==> src/rtl/serial_ge_compare_if.sv <==
// rtl/serial_ge_compare_if.sv - request/response bundle for serial_ge_compare
interface serial_ge_compare_if;
   logic        in_valid;
   logic        in_ready;
   logic [63:0] a;
   logic [63:0] b;
   logic [1:0]  op;
   logic        out_valid;
   logic        out_ready;
   logic [63:0] c;

   modport master (
      output in_valid, a, b, op, out_ready,
      input  in_ready, out_valid, c
   );

   modport slave (
      input  in_valid, a, b, op, out_ready,
      output in_ready, out_valid, c
   );
endinterface

==> src/rtl/serial_ge_compare.sv <==
// rtl/serial_ge_compare.sv - byte-serial EQ/NE/GE/GEU comparator; SERIAL_CMP_EARLY_EXIT_EN enables early exit
module serial_ge_compare (
   input  logic                 clk,
   input  logic                 rst_n,
   serial_ge_compare_if.slave   bus
);

   typedef enum logic [1:0] {IDLE, SCAN, DONE} state_t;

   state_t      state;
   state_t      state_nxt;
   logic [63:0] a_q;
   logic [63:0] b_q;
   logic [1:0]  op_q;
   logic [2:0]  idx;
   logic        c_q;

   logic [7:0]  byte_a;
   logic [7:0]  byte_b;
   logic        byte_ne;
   logic        byte_gt;
   logic        accept;
   logic        finish;
   logic        res_eq;
   logic        res_gt;
   logic        flag;
   logic [63:0] sign_flip;

`ifndef SERIAL_CMP_EARLY_EXIT_EN
   // First differing byte seen so far; later bytes must not override it.
   logic        found_q;
   logic        gt_q;
`endif

   assign byte_a  = a_q[{idx, 3'b000} +: 8];
   assign byte_b  = b_q[{idx, 3'b000} +: 8];
   assign byte_ne = (byte_a != byte_b);
   assign byte_gt = (byte_a > byte_b);

   // Flipping the sign bit of both operands maps signed order onto unsigned order.
   assign sign_flip = {(bus.op == 2'b10), 63'b0};

   assign bus.in_ready  = (state == IDLE);
   assign bus.out_valid = (state == DONE);
   assign bus.c         = {63'b0, c_q};

   // State register.
   always_ff @(posedge clk or negedge rst_n) begin
      if (!rst_n) begin
         state <= IDLE;
      end else begin
         state <= state_nxt;
      end
   end

   // Next state plus the scan verdict for the byte under the index.
   always_comb begin
      state_nxt = state;
      accept    = 1'b0;
      finish    = 1'b0;
      res_eq    = 1'b0;
      res_gt    = 1'b0;
      case (state)
         IDLE: begin
            if (bus.in_valid) begin
               accept    = 1'b1;
               state_nxt = SCAN;
            end
         end
         SCAN: begin
`ifdef SERIAL_CMP_EARLY_EXIT_EN
            if (byte_ne) begin
               finish = 1'b1;
               res_gt = byte_gt;
            end else if (idx == 3'd0) begin
               finish = 1'b1;
               res_eq = 1'b1;
            end
`else
            if (idx == 3'd0) begin
               finish = 1'b1;
               res_eq = !found_q && !byte_ne;
               res_gt = found_q ? gt_q : byte_gt;
            end
`endif
            if (finish) begin
               state_nxt = DONE;
            end
         end
         DONE: begin
            if (bus.out_ready) begin
               state_nxt = IDLE;
            end
         end
         default: state_nxt = IDLE;
      endcase
   end

   // Map the eq/gt verdict onto the requested relation.
   always_comb begin
      flag = 1'b0;
      case (op_q)
         2'b00:   flag = res_eq;
         2'b01:   flag = !res_eq;
         default: flag = res_gt | res_eq;
      endcase
   end

   // Operand latch, byte index and result flag; c drops back to 0 with out_valid.
   always_ff @(posedge clk or negedge rst_n) begin
      if (!rst_n) begin
         a_q     <= 64'b0;
         b_q     <= 64'b0;
         op_q    <= 2'b00;
         idx     <= 3'd7;
         c_q     <= 1'b0;
`ifndef SERIAL_CMP_EARLY_EXIT_EN
         found_q <= 1'b0;
         gt_q    <= 1'b0;
`endif
      end else begin
         if (accept) begin
            a_q     <= bus.a ^ sign_flip;
            b_q     <= bus.b ^ sign_flip;
            op_q    <= bus.op;
            idx     <= 3'd7;
`ifndef SERIAL_CMP_EARLY_EXIT_EN
            found_q <= 1'b0;
            gt_q    <= 1'b0;
`endif
         end else if (state == SCAN && !finish) begin
            idx <= idx - 3'd1;
`ifndef SERIAL_CMP_EARLY_EXIT_EN
            if (!found_q && byte_ne) begin
               found_q <= 1'b1;
               gt_q    <= byte_gt;
            end
`endif
         end
         if (state == SCAN && finish) begin
            c_q <= flag;
         end else if (state == DONE && bus.out_ready) begin
            c_q <= 1'b0;
         end
      end
   end

endmodule

==> src/flat_wrapper.sv <==
// flat-port wrapper written by rule: the top's interface ports become plain ports
module serial_ge_compare_flat 
  (clk, rst_n, bus_in_valid, bus_a, bus_b, bus_op, bus_out_ready, bus_in_ready, bus_out_valid, bus_c);
  serial_ge_compare_if bus_i ();
  input  logic clk;
  input  logic rst_n;
  input wire logic [$bits(bus_i.in_valid)-1:0] bus_in_valid;
  input wire logic [$bits(bus_i.a)-1:0] bus_a;
  input wire logic [$bits(bus_i.b)-1:0] bus_b;
  input wire logic [$bits(bus_i.op)-1:0] bus_op;
  input wire logic [$bits(bus_i.out_ready)-1:0] bus_out_ready;
  output wire logic [$bits(bus_i.in_ready)-1:0] bus_in_ready;
  output wire logic [$bits(bus_i.out_valid)-1:0] bus_out_valid;
  output wire logic [$bits(bus_i.c)-1:0] bus_c;
  assign bus_i.in_valid = bus_in_valid;
  assign bus_i.a = bus_a;
  assign bus_i.b = bus_b;
  assign bus_i.op = bus_op;
  assign bus_i.out_ready = bus_out_ready;
  assign bus_in_ready = bus_i.in_ready;
  assign bus_out_valid = bus_i.out_valid;
  assign bus_c = bus_i.c;
  serial_ge_compare u_core (.clk(clk), .rst_n(rst_n), .bus(bus_i));
endmodule
==> config.mk <==
export PLATFORM = ihp-sg13g2
export DESIGN_NAME = serial_ge_compare_flat
export DESIGN_NICKNAME = d
export VERILOG_FILES = /design/src/rtl/serial_ge_compare_if.sv /design/src/rtl/serial_ge_compare.sv /design/src/flat_wrapper.sv
export SDC_FILE = /design/constraint.sdc
export NUM_CORES = 1
export LEC_CHECK = 0
export BUFFER_PORTS_ARGS = -buffer_cell sg13g2_buf_2
export CORE_MARGIN = 20
export CORE_UTILIZATION = 29
export CTS_BUF_LIST = sg13g2_buf_2
export DETAILED_ROUTE_END_ITERATION = 12
export PLACE_DENSITY_LB_ADDON = 0.3
export SLEW_MARGIN = 40
export SYNTH_ARGS = -nofsm -noshare
export SYNTH_HDL_FRONTEND = slang
export SYNTH_SLANG_ARGS = --single-unit
export TNS_END_PERCENT = 100
==> constraint.sdc <==
create_clock -name clk -period 4.9 [get_ports clk]
set_clock_uncertainty 0.15 [all_clocks]
set_input_delay 0.735 -clock clk [delete_from_list [all_inputs] [get_ports clk]]
set_output_delay 0.735 -clock clk [all_outputs]
set_load 0.05 [all_outputs]
## Word-level counts from Yosys, hierarchy flattened

Index checks and enable logic that the tools add are counted.

- Output and inout port bits: 66
- Register bits after elaboration: 138

- Eq/ne operators: 8
- Add/subtract/negate cells: 1
- Shifts and indexed selects: 2
- $lt $le $gt $ge: 1
- Reductions and logical operators: 17
- Bitwise logic cells: 3
- Multiplexer cells: 25

Operators by type and width:

| operator | number |
|---|---|
| variable part select 64 x 7 -> 8 bit | 2 |
| XOR 64 bit | 2 |
| two-way mux 1 bit | 18 |
| greater-than comparator 8 bit | 1 |
| != test 8 bit | 1 |
| two-way mux 2 bit | 3 |
| two-way mux 3 bit | 2 |
| one-hot mux 2 bit (3 select lines) | 1 |
| nonzero test 2 bit | 3 |
| logical AND 1 bit | 5 |
| == test 2 x 1 -> 1 bit, second input constant | 2 |
| == test 2 bit, second input constant | 2 |
| zero test 1 bit | 4 |
| zero test 2 bit | 2 |
| != test 2 bit, second input constant | 2 |
| zero test 3 bit | 1 |
| AND reduction 3 bit | 1 |
| subtractor 3 x 1 -> 3 bit, second input constant | 1 |
| != test 2 x 1 -> 1 bit, second input constant | 1 |
| one-hot mux 1 bit (2 select lines) | 1 |
| AND reduction 2 bit | 1 |
| OR 1 bit | 1 |

## Depth between registers and ports, before layout

Gate-level depths: netlist (run 1).

- Depth after elaboration: 9
- Depth in mapped cells: 11

## Least setup slack after synthesis (run 1)

No wires, ideal clock.

- Kind: input to register
- From: input bus_in_valid
- To: register u_core.b_q[1]
- Data arrival time: 1605 ps
- Data required time: 4628 ps
- Stages: 6
- Library setup time: 122 ps
- Path buffers: 3
- Path slack: 3023 ps
- Cell sequence: nand2_1 > nor2_1 > buf_1 > buf_1 > buf_1 > mux2_1

- Word-level cells in the longest chain between the ends: 2

Ends and longest elaborated chain:

| what | line | source |
|---|---|---|
| start: declaration | flat_wrapper.sv:7 | `input wire logic [$bits(bus_i.in_valid)-1:0] bus_in_valid;` |
| two-way mux 1 bit | serial_ge_compare.sv:65 | `if (bus.in_valid) begin` |
| two-way mux 1 bit | serial_ge_compare.sv:63 | `case (state)` |
| end signal: assignment | serial_ge_compare.sv:124 | `b_q <= bus.b ^ sign_flip;` |
| end: declaration | serial_ge_compare.sv:13 | `logic [63:0] b_q;` |

No other way between the ends.
A chain may end at the register's enable or synchronous reset.

## Worst setup path in the final report (run 1)

- From: register u_core.idx[1]
- To: register u_core.c_q

- Word-level cells in the longest chain between the ends: 9
- Elaborated cells between the ends (all ways): 21
- Classes of those cells: order compare: 1; eq/ne: 1; shift: 2; mux: 10; bitwise: 1; reduce/logical: 6

Ends and longest elaborated chain:

| what | line | source |
|---|---|---|
| start: declaration | serial_ge_compare.sv:15 | `logic [2:0] idx;` |
| start signal: assignment | serial_ge_compare.sv:132 | `idx <= idx - 3'd1;` |
| branches (longest 9 deep; another with greater-than comparator 8 bit) | n/a |  |
| end signal: assignment | serial_ge_compare.sv:141 | `c_q <= flag;` |
| end: declaration | serial_ge_compare.sv:16 | `logic c_q;` |

Parallel ways; which one is timed is not known. The select of a mux whose other input is x is not followed.

==> results.md, run 1 <==
* # Post-CTS Setup Buffers at 0
* Worst EP required at 5.05 ns
* 1st-iter DRT viols at 129
* Yosys top cell by area: dfrbpq_1
* Yosys top cell area share at 0.526
* Tmin final at approximately 2.5 ns
* Worst path buffer plus inverter count at 3
* Post-Route Utilization at 0.336
* Fill cells at 2,739
* Gate power share at 0.367
* Post-synthesis register bit count at 138
* DR WL/cell at 35.9 µm
* Placed cell count at 708
* Fin crit share at 0.514
* Ant. Diodes at 0
* Critical path's top delay family: buffers and inverters
* Crit-path max cell delay at between 0.2 and 0.3 ns
* First-pass detailed-route iteration total at 4
* Pins over their fanout limit at 1
* Die Y-Extent at between 200 and 300 µm
* Hold Fails Final Rpt at 0
* Inserted Clock Buffers at 49
* PortBufs at roughly 140
* WS Path Type: flip-flop to flip-flop
* Initial antenna violation count at 0
* Failing checks: fanout limit
* Cts hold-fix bufs at 0
* Largest net degree at the start of global routing at 17
* Clock share of power at 0.105
* Final net count at a little under 900
* Routed vias at 4,442
* Total Wirelength at around 28,000 µm
* Ys flop type: dfrbpq_1
* Rel. slew slack at 0.852
* CP Cell Sequence: buf_1, buf_1, buf_1, mux2_1, nand3b_1, nand4_1, nor4_2, nand4_1, xnor2_1, o21ai_1, o21ai_1
* Most numerous cell in the Yosys netlist: mux2_1
* Fmax at 0.397 GHz
* Cell mode on critical path: buf_1
* Status: finished with violations
* Synth Area per Inst at approximately 24 µm²
* RSZ-0062 raised after global routing: false
* Die ar. at ~63,000 µm²
* Clk buf depth at 3
* Switching share of total power at 0.265
* Final setup vio count at 0
* Synth Instances at 545
* Register area share after synthesis at 0.526
* Worst setup EP type: flip-flop
* N_taps at 0
* Reg area at 6760 µm²
* Internal at approximately 3.5 mW
* Total power at 4.74 mW
* Synth area leaders: dfrbpq_1 53%, mux2_1 21%, mux4_1 7.7%, buf_1 4.5%, buf_16 2.5%
* Non-Filler Instances at 767
* Clock Sink Count at 138
* DRC viols at 0
* CTS H-tree depth at 5
* Clock Pin Slew Worst Setup and Hold Paths at 0.05 ns
* Slowest cell on the critical path: buf_1
* Gpl congestion at 0.546
* DIE WIDTH at between 200 and 300 µm
* Post-route ant nets at 0
* Min Hold Slack at ~0.17 ns
* Top post-synthesis cells by count: 147 x mux2_1, 138 x dfrbpq_1, 80 x buf_1
* Root Buffer: buf_2
* Starting Density at 0.299
* Area Overhead vs Synth at 12.3%
* Sequential Power Share at 0.529
* Clock Latency Late Sink at approximately 0.44 ns
* Core area at 42,900 µm²
* Vias/cell at between 5 and 6
* Pwr per Cell Area at 328 nW/µm²
* Mapped Area at 12,800 µm²
* Vias in the first global route at about 5,200
* Worst min path class: flip-flop to flip-flop
* TritonCTS clock tree: built
* FP Rows at 54
* Startpoint class of the critical path: flip-flop
* Max Cap Viol at 0
* P_sw at approximately 1.3 mW
* Post-cts gate resize count at 0
* Setup TNS at 0 ns
* Worst-path maximum fanout at 8
* Share of cells above drive strength 1 at 0.250
* Synth Warn # at 1
* Multi-input logic area at ~5000 µm²
* Total GRT Usage at 0.0574
* Worst vdd ir at 7.08 mV
* GRT overflow at 0
* Global-route wire length before repair at slightly below 40,000 µm
* P_leak at roughly 1900 nW
* Worst slew pin tran at ~0.37 ns
* Slew Limit Fails at 0
* IO Count at 200
* DP HPWL at 22,200 µm
* Netlist cell types at 35
* Critical Path AT at roughly 2.7 ns
cell type report:
class,instances,share of cell area
sequential,138,0.469
tie,63,0.0317
inverter,7,0.00264
clock buffer,49,0.0308
timing repair buffer,195,0.115
clock inverter,10,0.00377
multi-input combinational,305,0.347
worst paths after layout:
check | slack, ns | endpoint | startpoint | depth (start not counted)
worst min-delay path | 0.17 | u_core.a_q[53] | u_core.a_q[53] | 1
worst max-delay path | 2.38 | u_core.c_q | u_core.idx[1] | 11
worst max register to register | 2.38 | u_core.c_q | u_core.idx[1] | 11
max in group asynchronous | 2.95 | u_core.a_q[32] | rst_n | 6
worst min register to register | 0.17 | u_core.a_q[53] | u_core.a_q[53] | 1
min in group asynchronous | 0.54 | u_core.a_q[50] | rst_n | 2
flip-flops by register name, summed over array words and instances (netlist names):
signal,cells
u_core.a_q,64
u_core.b_q,64
u_core.idx,3
u_core.op_q,2
u_core.state,2
u_core.c_q,1
u_core.found_q,1
u_core.gt_q,1
per-layer routing:
layer,routed length [µm],GRT usage,vias to the layer above
Metal5,0,0,-
Metal1,-,-,2392
Metal4,87,0,0
Metal2,12900,0.122,2028
Metal3,14500,0.108,22
power groups by stage:
stage / combinational (mW) / sequential (mW) / clock (mW)
global route: 1.89 / 2.55 / 0.557
floorplan: 1.56 / 2.44 / 0
detailed placement: 1.74 / 2.54 / 0
finish: 1.74 / 2.50 / 0.496
global placement: 1.74 / 2.54 / 0
CTS: 1.75 / 2.51 / 0.503
cells by family (layout without fill, tap and decap cells):
| logic type | count (synthesis) | after routing | synth area share |
|---|---|---|---|
| other | 1 | 63 | 0.000565 |
| DFF | 138 | 138 | 0.526 |
| and+or+nand+nor | 93 | 93 | 0.0684 |
| AOI/OAI and AO/OA | 27 | 27 | 0.0220 |
| muxes | 176 | 176 | 0.289 |
| buffers and inverters | 101 | 261 | 0.0832 |
| xor gates and xnor gates | 9 | 9 | 0.0102 |
cell usage in the layout (no fill, tap or decap), drive strengths merged, types with 3 or more instances in the layout:
cell and count:
buf 244, a221oi 5, xnor2 6, dfrbpq 138, nor2 21, nor4 4, a21oi 11, nor3 4
nand3b 6, nand2b 10, nand3 5, o21ai 7, mux2 150, inv 17, xor2 3, mux4 26
tielo 63, nand4 7, nor2b 16, or4 4, nand2 12
stage by stage:
stage | area, µm² | worst slack (ns)
3_5_place_dp | 13900 | 2.25
6_report | 14400 | 2.38
5_1_grt | 14400 | 2.16
2_1_floorplan | 13300 | 3.02
3_3_place_gp | 13900 | 2.27
4_1_cts | 14400 | 2.36
worst reg2reg max path, stage delays in order, from the launching register on:
cell and delay (ns):
dfrbpq_1 0.25, buf_1 0.23, buf_1 0.28, buf_1 0.27
mux2_1 0.22, nand3b_1 0.06, nand4_1 0.17, nor4_2 0.21
nand4_1 0.24, xnor2_1 0.15, o21ai_1 0.10, o21ai_1 0.07
No activity file was read; power rests on OpenSTA's default activity.
==> inputs of run 2 (changes only) <==
- clock period: 4.9 -> 2.21 ns (I/O delays scaled with it)
==> results.md, run 2 (same netlist as run 1, synthesis figures left out) <==
* Status: finished with violations (unchanged)
* Failing checks: fanout limit (unchanged)
* Tmin final at 2.05 ns (was 2.52 ns)
* Reg2reg setup slack at 0.16 ns (was 2.38 ns)
* Slew Limit Fails at 0 (unchanged)
* Ant. Diodes at 0 (unchanged)
* Area Overhead vs Synth at 30.6% (was 12.3%)
* Setup TNS at 0 ns (unchanged)
* Total power at 10.7 mW (was 4.74 mW)
* Die Y-Extent at 250 µm (unchanged)
* Pins over their fanout limit at 1 (unchanged)
* WS Path Type: flip-flop to flip-flop (unchanged)
* Reg2reg path depth at 9 (was 11)
* 1st-iter DRT viols at 181 (was 129)
* Worst EP required at 2.37 ns (was 5.05 ns)
* Clock Latency Late Sink at 0.42 ns (was 0.44 ns)
* CP Cell Sequence: buf_2, mux4_1, mux2_1, nand2b_1, a221oi_1, or2_1, a221oi_1, nor4_1, o21ai_1 (was buf_1, buf_1, buf_1, mux2_1, nand3b_1, nand4_1, nor4_2, nand4_1, xnor2_1, o21ai_1, o21ai_1)
* Most frequent cells in the layout: 195 x buf_2, 147 x mux2_1, 138 x dfrbpq_1, 132 x dlygate4sd3_1, 63 x tielo (was 185 x buf_2, 147 x mux2_1, 138 x dfrbpq_1, 63 x tielo, 59 x buf_1)
* Fin crit share at 0.928 (was 0.514)
* Vias in the first global route at 5,794 (was 5,176)
* Clock Sink Count at 138 (unchanged)
* Gpl congestion at 0.546 (about the same)
* Critical path's top delay family: simple AND/OR/NAND/NOR gates (was buffers and inverters)
* R2r startpoint: u_core.idx[2] (was u_core.idx[1])
* PortBufs at 136 (unchanged)
* P_leak at 1760 nW (was 1860 nW)
* Vias/cell at 5.55 (was 5.79)
* Post-route setup slack at 0.159 ns (was 2.38 ns)
* Detail Route Metal3 WL at 14,700 µm (was 14,500 µm)
* Share of cells above drive strength 1 at 0.228 (was 0.250)
* Core area at 42,900 µm² (unchanged)
* Crit-path max cell delay at 0.27 ns (was 0.28 ns)
* Startpoint class of the critical path: flip-flop (unchanged)
* Max Cap Viol at 0 (unchanged)
* Non-Filler Instances at 914 (was 767)
* DRT Metal2 WL at 15,000 µm (was 12,900 µm)
* Largest regs: u_core.a_q (64), u_core.b_q (64), u_core.idx (3) (unchanged)
* Final net count at 1,040 (was 893)
* Post-Route Utilization at 0.391 (was 0.336)
* Starting Density at 0.299 (unchanged)
* Clk buf depth at 3 (unchanged)
* FP Rows at 54 (unchanged)
* Post-route ant nets at 0 (unchanged)
* Routed vias at 5,071 (was 4,442)
* Cell count along the critical path at 9 (was 11)
* Worst min path class: primary input to asynchronous set/reset pin (was flip-flop to flip-flop)
* Hold Fails Final Rpt at 0 (unchanged)
* Metal4 routed WL at 370 µm (was 87 µm)
* TritonCTS clock tree: built (unchanged)
* Global-route wire length before repair at 43,600 µm (was 39,400 µm)
* GRT overflow at 0 (unchanged)
* Commonest non-fill, non-tap cell in the layout: buf_2 (unchanged)
* CTS H-tree depth at 5 (unchanged)
* Rel. slew slack at 0.903 (was 0.852)
* Worst vdd ir at 9.66 mV (was 7.08 mV)
* Die ar. at 62,700 µm² (unchanged)
* Root Buffer: buf_2 (unchanged)
* Worst-path maximum fanout at 8 (unchanged)
* IO Count at 200 (unchanged)
* Worst slew pin tran at 0.242 ns (was 0.372 ns)
* RSZ-0062 raised after global routing: false (unchanged)
* Clock Pin Slew Worst Setup and Hold Paths at 0.06 ns (was 0.05 ns)
* Place WS at 0.106 ns (was 2.25 ns)
* Worst path buffer plus inverter count at 1 (was 3)
* Worst setup EP type: flip-flop (unchanged)
* Largest net degree at the start of global routing at 17 (unchanged)
* Total GRT Usage at 0.0631 (was 0.0574)
* Placed cell count at 722 (was 708)
* R2r endpoint: u_core.c_q (unchanged)
* Fmax at 0.487 GHz (was 0.397 GHz)
* DRC viols at 0 (unchanged)
* DIE WIDTH at 250 µm (unchanged)
* Final setup vio count at 0 (unchanged)
* Total Wirelength at 30,100 µm (was 27,500 µm)
* N_taps at 0 (unchanged)
* Cell mode on critical path: a221oi_1 (was buf_1)
* DP HPWL at 23,200 µm (was 22,200 µm)
* Critical Path AT at 2.21 ns (was 2.67 ns)
* Pwr per Cell Area at 640 nW/µm² (was 328 nW/µm²)
* Inserted Clock Buffers at 49 (unchanged)
* Initial antenna violation count at 0 (unchanged)
* First-pass detailed-route iteration total at 4 (unchanged)
* DR WL/cell at 32.9 µm (was 35.9 µm)
* Slowest cell on the critical path: mux4_1 (was buf_1)
## run 2: layout make-up
cell class / count / area, µm²
Sequential cell: 138 / 6760
Fill cell: 2559 / 26100
Clock buffer: 49 / 445
Clock inverter: 10 / 54.4
Inverter: 7 / 38.1
Timing Repair Buffer: 342 / 4010
Tie cell: 63 / 457
Multi-Input combinational cell: 305 / 5010
## run 2: stage by stage
stage	cell area (µm²)	hold slack (ns)
after floorplan	13300	0.131
after global routing	16800	0.0399
after global placement	14100	0.153
final	16800	0.0981
after detailed placement	14100	0.146
after CTS	16800	0.0707
## run 2: power breakdown
group          switching [mW]  total, mW  internal [mW]
sequential              0.550       5.62           5.07
combinational            1.65       4.03           2.38
clock                   0.625       1.08          0.449
total                    2.83       10.7           7.90
## run 2: worst max path at each step
stage	startpoint	to	slack [ns]
final	u_core.idx[2]	u_core.c_q	0.16
after global routing	u_core.idx[0]	u_core.gt_q	0.007
after CTS	u_core.idx[0]	u_core.c_q	0.09
after detailed placement	u_core.idx[1]	u_core.c_q	0.11
after global placement	u_core.idx[0]	u_core.c_q	0.15
after floorplan	u_core.idx[0]	u_core.c_q	0.47
## run 2: metal layers
metal   track usage  vias to the layer above  part of all wire
Metal1            -                     2692                 -
Metal4      0.00126                        4             0.012
Metal2        0.143                     2319              0.50
Metal3        0.111                       56              0.49
Metal5            0                        -           0.00033
## run 2: worst reg2reg max path, stage delays in order, from the launching register on
cell and delay, ns:
dfrbpq_1 0.23, buf_2 0.20, mux4_1 0.27, mux2_1 0.17, nand2b_1 0.12, a221oi_1 0.22
or2_1 0.14, a221oi_1 0.11, nor4_1 0.22, o21ai_1 0.11
## run 2: repair_timing
item / 4_1_cts / 5_1_grt
gates resized for setup: 0 / 1
setup buffers: 0 / 1
hold buffers: 132 / 0
endpoints found under the setup margin: 0 / 2
endpoints found under the hold margin: 132 / 0
==> inputs of run 3 (changes only) <==
- clock period: 2.21 -> 1.9 ns (I/O delays scaled with it)
==> results.md, run 3 (same netlist as run 1, synthesis figures left out) <==
* Status: finished with violations (unchanged)
* Failing checks: fanout limit, setup timing (was fanout limit)
* Global-route wire length before repair at 43,200 µm (was 43,600 µm)
* Area Overhead vs Synth at 32.6% (was 30.6%)
* GRT overflow at 0 (unchanged)
* Hold Fails Final Rpt at 0 (unchanged)
* Fin crit share at 1.04 (was 0.928)
* Largest net degree at the start of global routing at 17 (unchanged)
* DP HPWL at 22,900 µm (was 23,200 µm)
* Vias/cell at 5.50 (was 5.55)
* N_taps at 0 (unchanged)
* Starting Density at 0.299 (unchanged)
* Clock Latency Late Sink at 0.44 ns (was 0.42 ns)
* DRC viols at 0 (unchanged)
* Total Wirelength at 29,800 µm (was 30,100 µm)
* Total power at 12.8 mW (was 10.7 mW)
* Rel. slew slack at 0.901 (was 0.903)
* Largest regs: u_core.a_q (64), u_core.b_q (64), u_core.idx (3) (unchanged)
* Core area at 42,900 µm² (unchanged)
* Slew Limit Fails at 0 (unchanged)
* RSZ-0062 raised after global routing: true (was false)
* Most frequent cells in the layout: 199 x buf_2, 147 x mux2_1, 135 x dfrbpq_1, 132 x dlygate4sd3_1, 63 x tielo (was 195 x buf_2, 147 x mux2_1, 138 x dfrbpq_1, 132 x dlygate4sd3_1, 63 x tielo)
* DIE WIDTH at 250 µm (unchanged)
* Initial antenna violation count at 0 (unchanged)
* DR WL/cell at 32.2 µm (was 32.9 µm)
* Vias in the first global route at 5,815 (was 5,794)
* Pins over their fanout limit at 1 (unchanged)
* Routed vias at 5,085 (was 5,071)
* CTS H-tree depth at 5 (unchanged)
* Top sig layer: Metal4 (was Metal5)
* Reg2reg path depth at 13 (was 9)
* Worst min path class: primary input to asynchronous set/reset pin (unchanged)
* Tmin final at 1.98 ns (was 2.05 ns)
* Critical Path AT at 2.13 ns (was 2.21 ns)
* Reg2reg setup slack at -0.08 ns (was 0.16 ns)
* Min Hold Slack at 0.0674 ns (was 0.0981 ns)
* Pwr per Cell Area at 750 nW/µm² (was 640 nW/µm²)
* Post-route setup slack at -0.0838 ns (was 0.159 ns)
* Gpl congestion at 0.547 (was 0.546)
* R2r endpoint: u_core.gt_q (was u_core.c_q)
* Fill cells at 2,559 (unchanged)
* R2r startpoint: u_core.idx[0] (was u_core.idx[2])
* Die ar. at 62,700 µm² (unchanged)
* Detail Route Metal3 WL at 14,700 µm (about the same)
* Commonest non-fill, non-tap cell in the layout: buf_2 (unchanged)
* Worst slew pin tran at 0.248 ns (was 0.242 ns)
* Worst vdd ir at 11.6 mV (was 9.66 mV)
* Total GRT Usage at 0.0623 (was 0.0631)
* Worst setup EP type: flip-flop (unchanged)
* 1st-iter DRT viols at 218 (was 181)
* First-pass detailed-route iteration total at 4 (unchanged)
* Critical Path Source: u_core.idx[0] (was u_core.idx[2])
* Metal4 routed WL at 259 µm (was 370 µm)
* PortBufs at 136 (unchanged)
* Die Y-Extent at 250 µm (unchanged)
* Worst EP required at 2.05 ns (was 2.37 ns)
* Clock Sink Count at 138 (unchanged)
* Root Buffer: buf_2 (unchanged)
* Worst-path maximum fanout at 8 (unchanged)
* TritonCTS clock tree: built (unchanged)
* Fmax at 0.504 GHz (was 0.487 GHz)
* WS Path Type: flip-flop to flip-flop (unchanged)
* FP Rows at 54 (unchanged)
* Post-route ant nets at 0 (unchanged)
* Share of cells above drive strength 1 at 0.241 (was 0.228)
* P_leak at 1750 nW (was 1760 nW)
* Inserted Clock Buffers at 49 (unchanged)
* Clock Pin Slew Worst Setup and Hold Paths at 0.07 ns (was 0.06 ns)
* DRT Metal2 WL at 14,800 µm (was 15,000 µm)
* Max Cap Viol at 0 (unchanged)
* IO Count at 200 (unchanged)
* Ant. Diodes at 0 (unchanged)
* Final setup vio count at 2 (was 0)
* Startpoint class of the critical path: flip-flop (unchanged)
* Final net count at 1,051 (was 1,040)
* Clk buf depth at 3 (unchanged)
-- run 3: worst max-delay path by stage --
stage / to / slack (ns)
global route: u_core.c_q / -0.18
global placement: u_core.gt_q / -0.009
finish: u_core.gt_q / -0.08
detailed placement: u_core.gt_q / -0.05
floorplan: u_core.c_q / 0.16
CTS: u_core.gt_q / -0.003
-- run 3: per-stage QoR --
stage / utilization / setup WS (ns) / setup TNS [ns] / cell area, µm² / instances
floorplan: - / 0.162 / 0 / 13300 / 607
global placement: 0.333 / -0.00915 / -0.0164 / 14300 / 731
detailed placement: 0.333 / -0.0474 / -0.0876 / 14300 / 731
CTS: 0.396 / -0.00276 / -0.00276 / 17000 / 924
global route: 0.397 / -0.182 / -0.353 / 17000 / 925
finish: 0.397 / -0.0838 / -0.111 / 17000 / 925
-- run 3: critical path: stages (launching register included) --
cell and delay, ns:
dfrbpq_2 0.25, buf_16 0.11, buf_8 0.08, buf_1 0.09, nand2b_1 0.10, nor2_1 0.05, nor4_1 0.21, a221oi_1 0.14
buf_1 0.09, nand4_1 0.04, buf_2 0.09, nand4_1 0.15, nor4_1 0.21, nor3_2 0.07
-- run 3: power by group --
| group | switching (mW) | total, mW | internal, mW |
|---|---|---|---|
| clock network | 0.724 | 1.25 | 0.522 |
| registers | 0.610 | 6.52 | 5.91 |
| logic | 2.00 | 5.00 | 3.00 |
| total | 3.33 | 12.8 | 9.43 |
-- run 3: layout make-up --
| cell class | count | area [µm²] | share of cell area |
|---|---|---|---|
| Sequential cell | 138 | 6770 | 0.397 |
| Inverter | 7 | 38.1 | 0.00224 |
| Clock inverter | 10 | 54.4 | 0.00320 |
| Tie cell | 63 | 457 | 0.0269 |
| Multi-Input combinational cell | 305 | 5020 | 0.295 |
| Clock buffer | 49 | 445 | 0.0261 |
| Timing Repair Buffer | 353 | 4250 | 0.249 |
-- run 3: metal layers --
layer   track usage  up-vias
Metal5            0        -
Metal4            0        0
Metal3        0.110       41
Metal2        0.142     2329
Metal1            -     2715
-- run 3: repair_timing --
action | in CTS | in global routing
endpoints found under the setup margin | 2 | 2
pin swaps | 2 | 0
hold endpoints to repair | 133 | 0
hold buffers | 132 | 0
setup buffers | 2 | 1
cloned | 0 | 0
resized for setup | 10 | 1
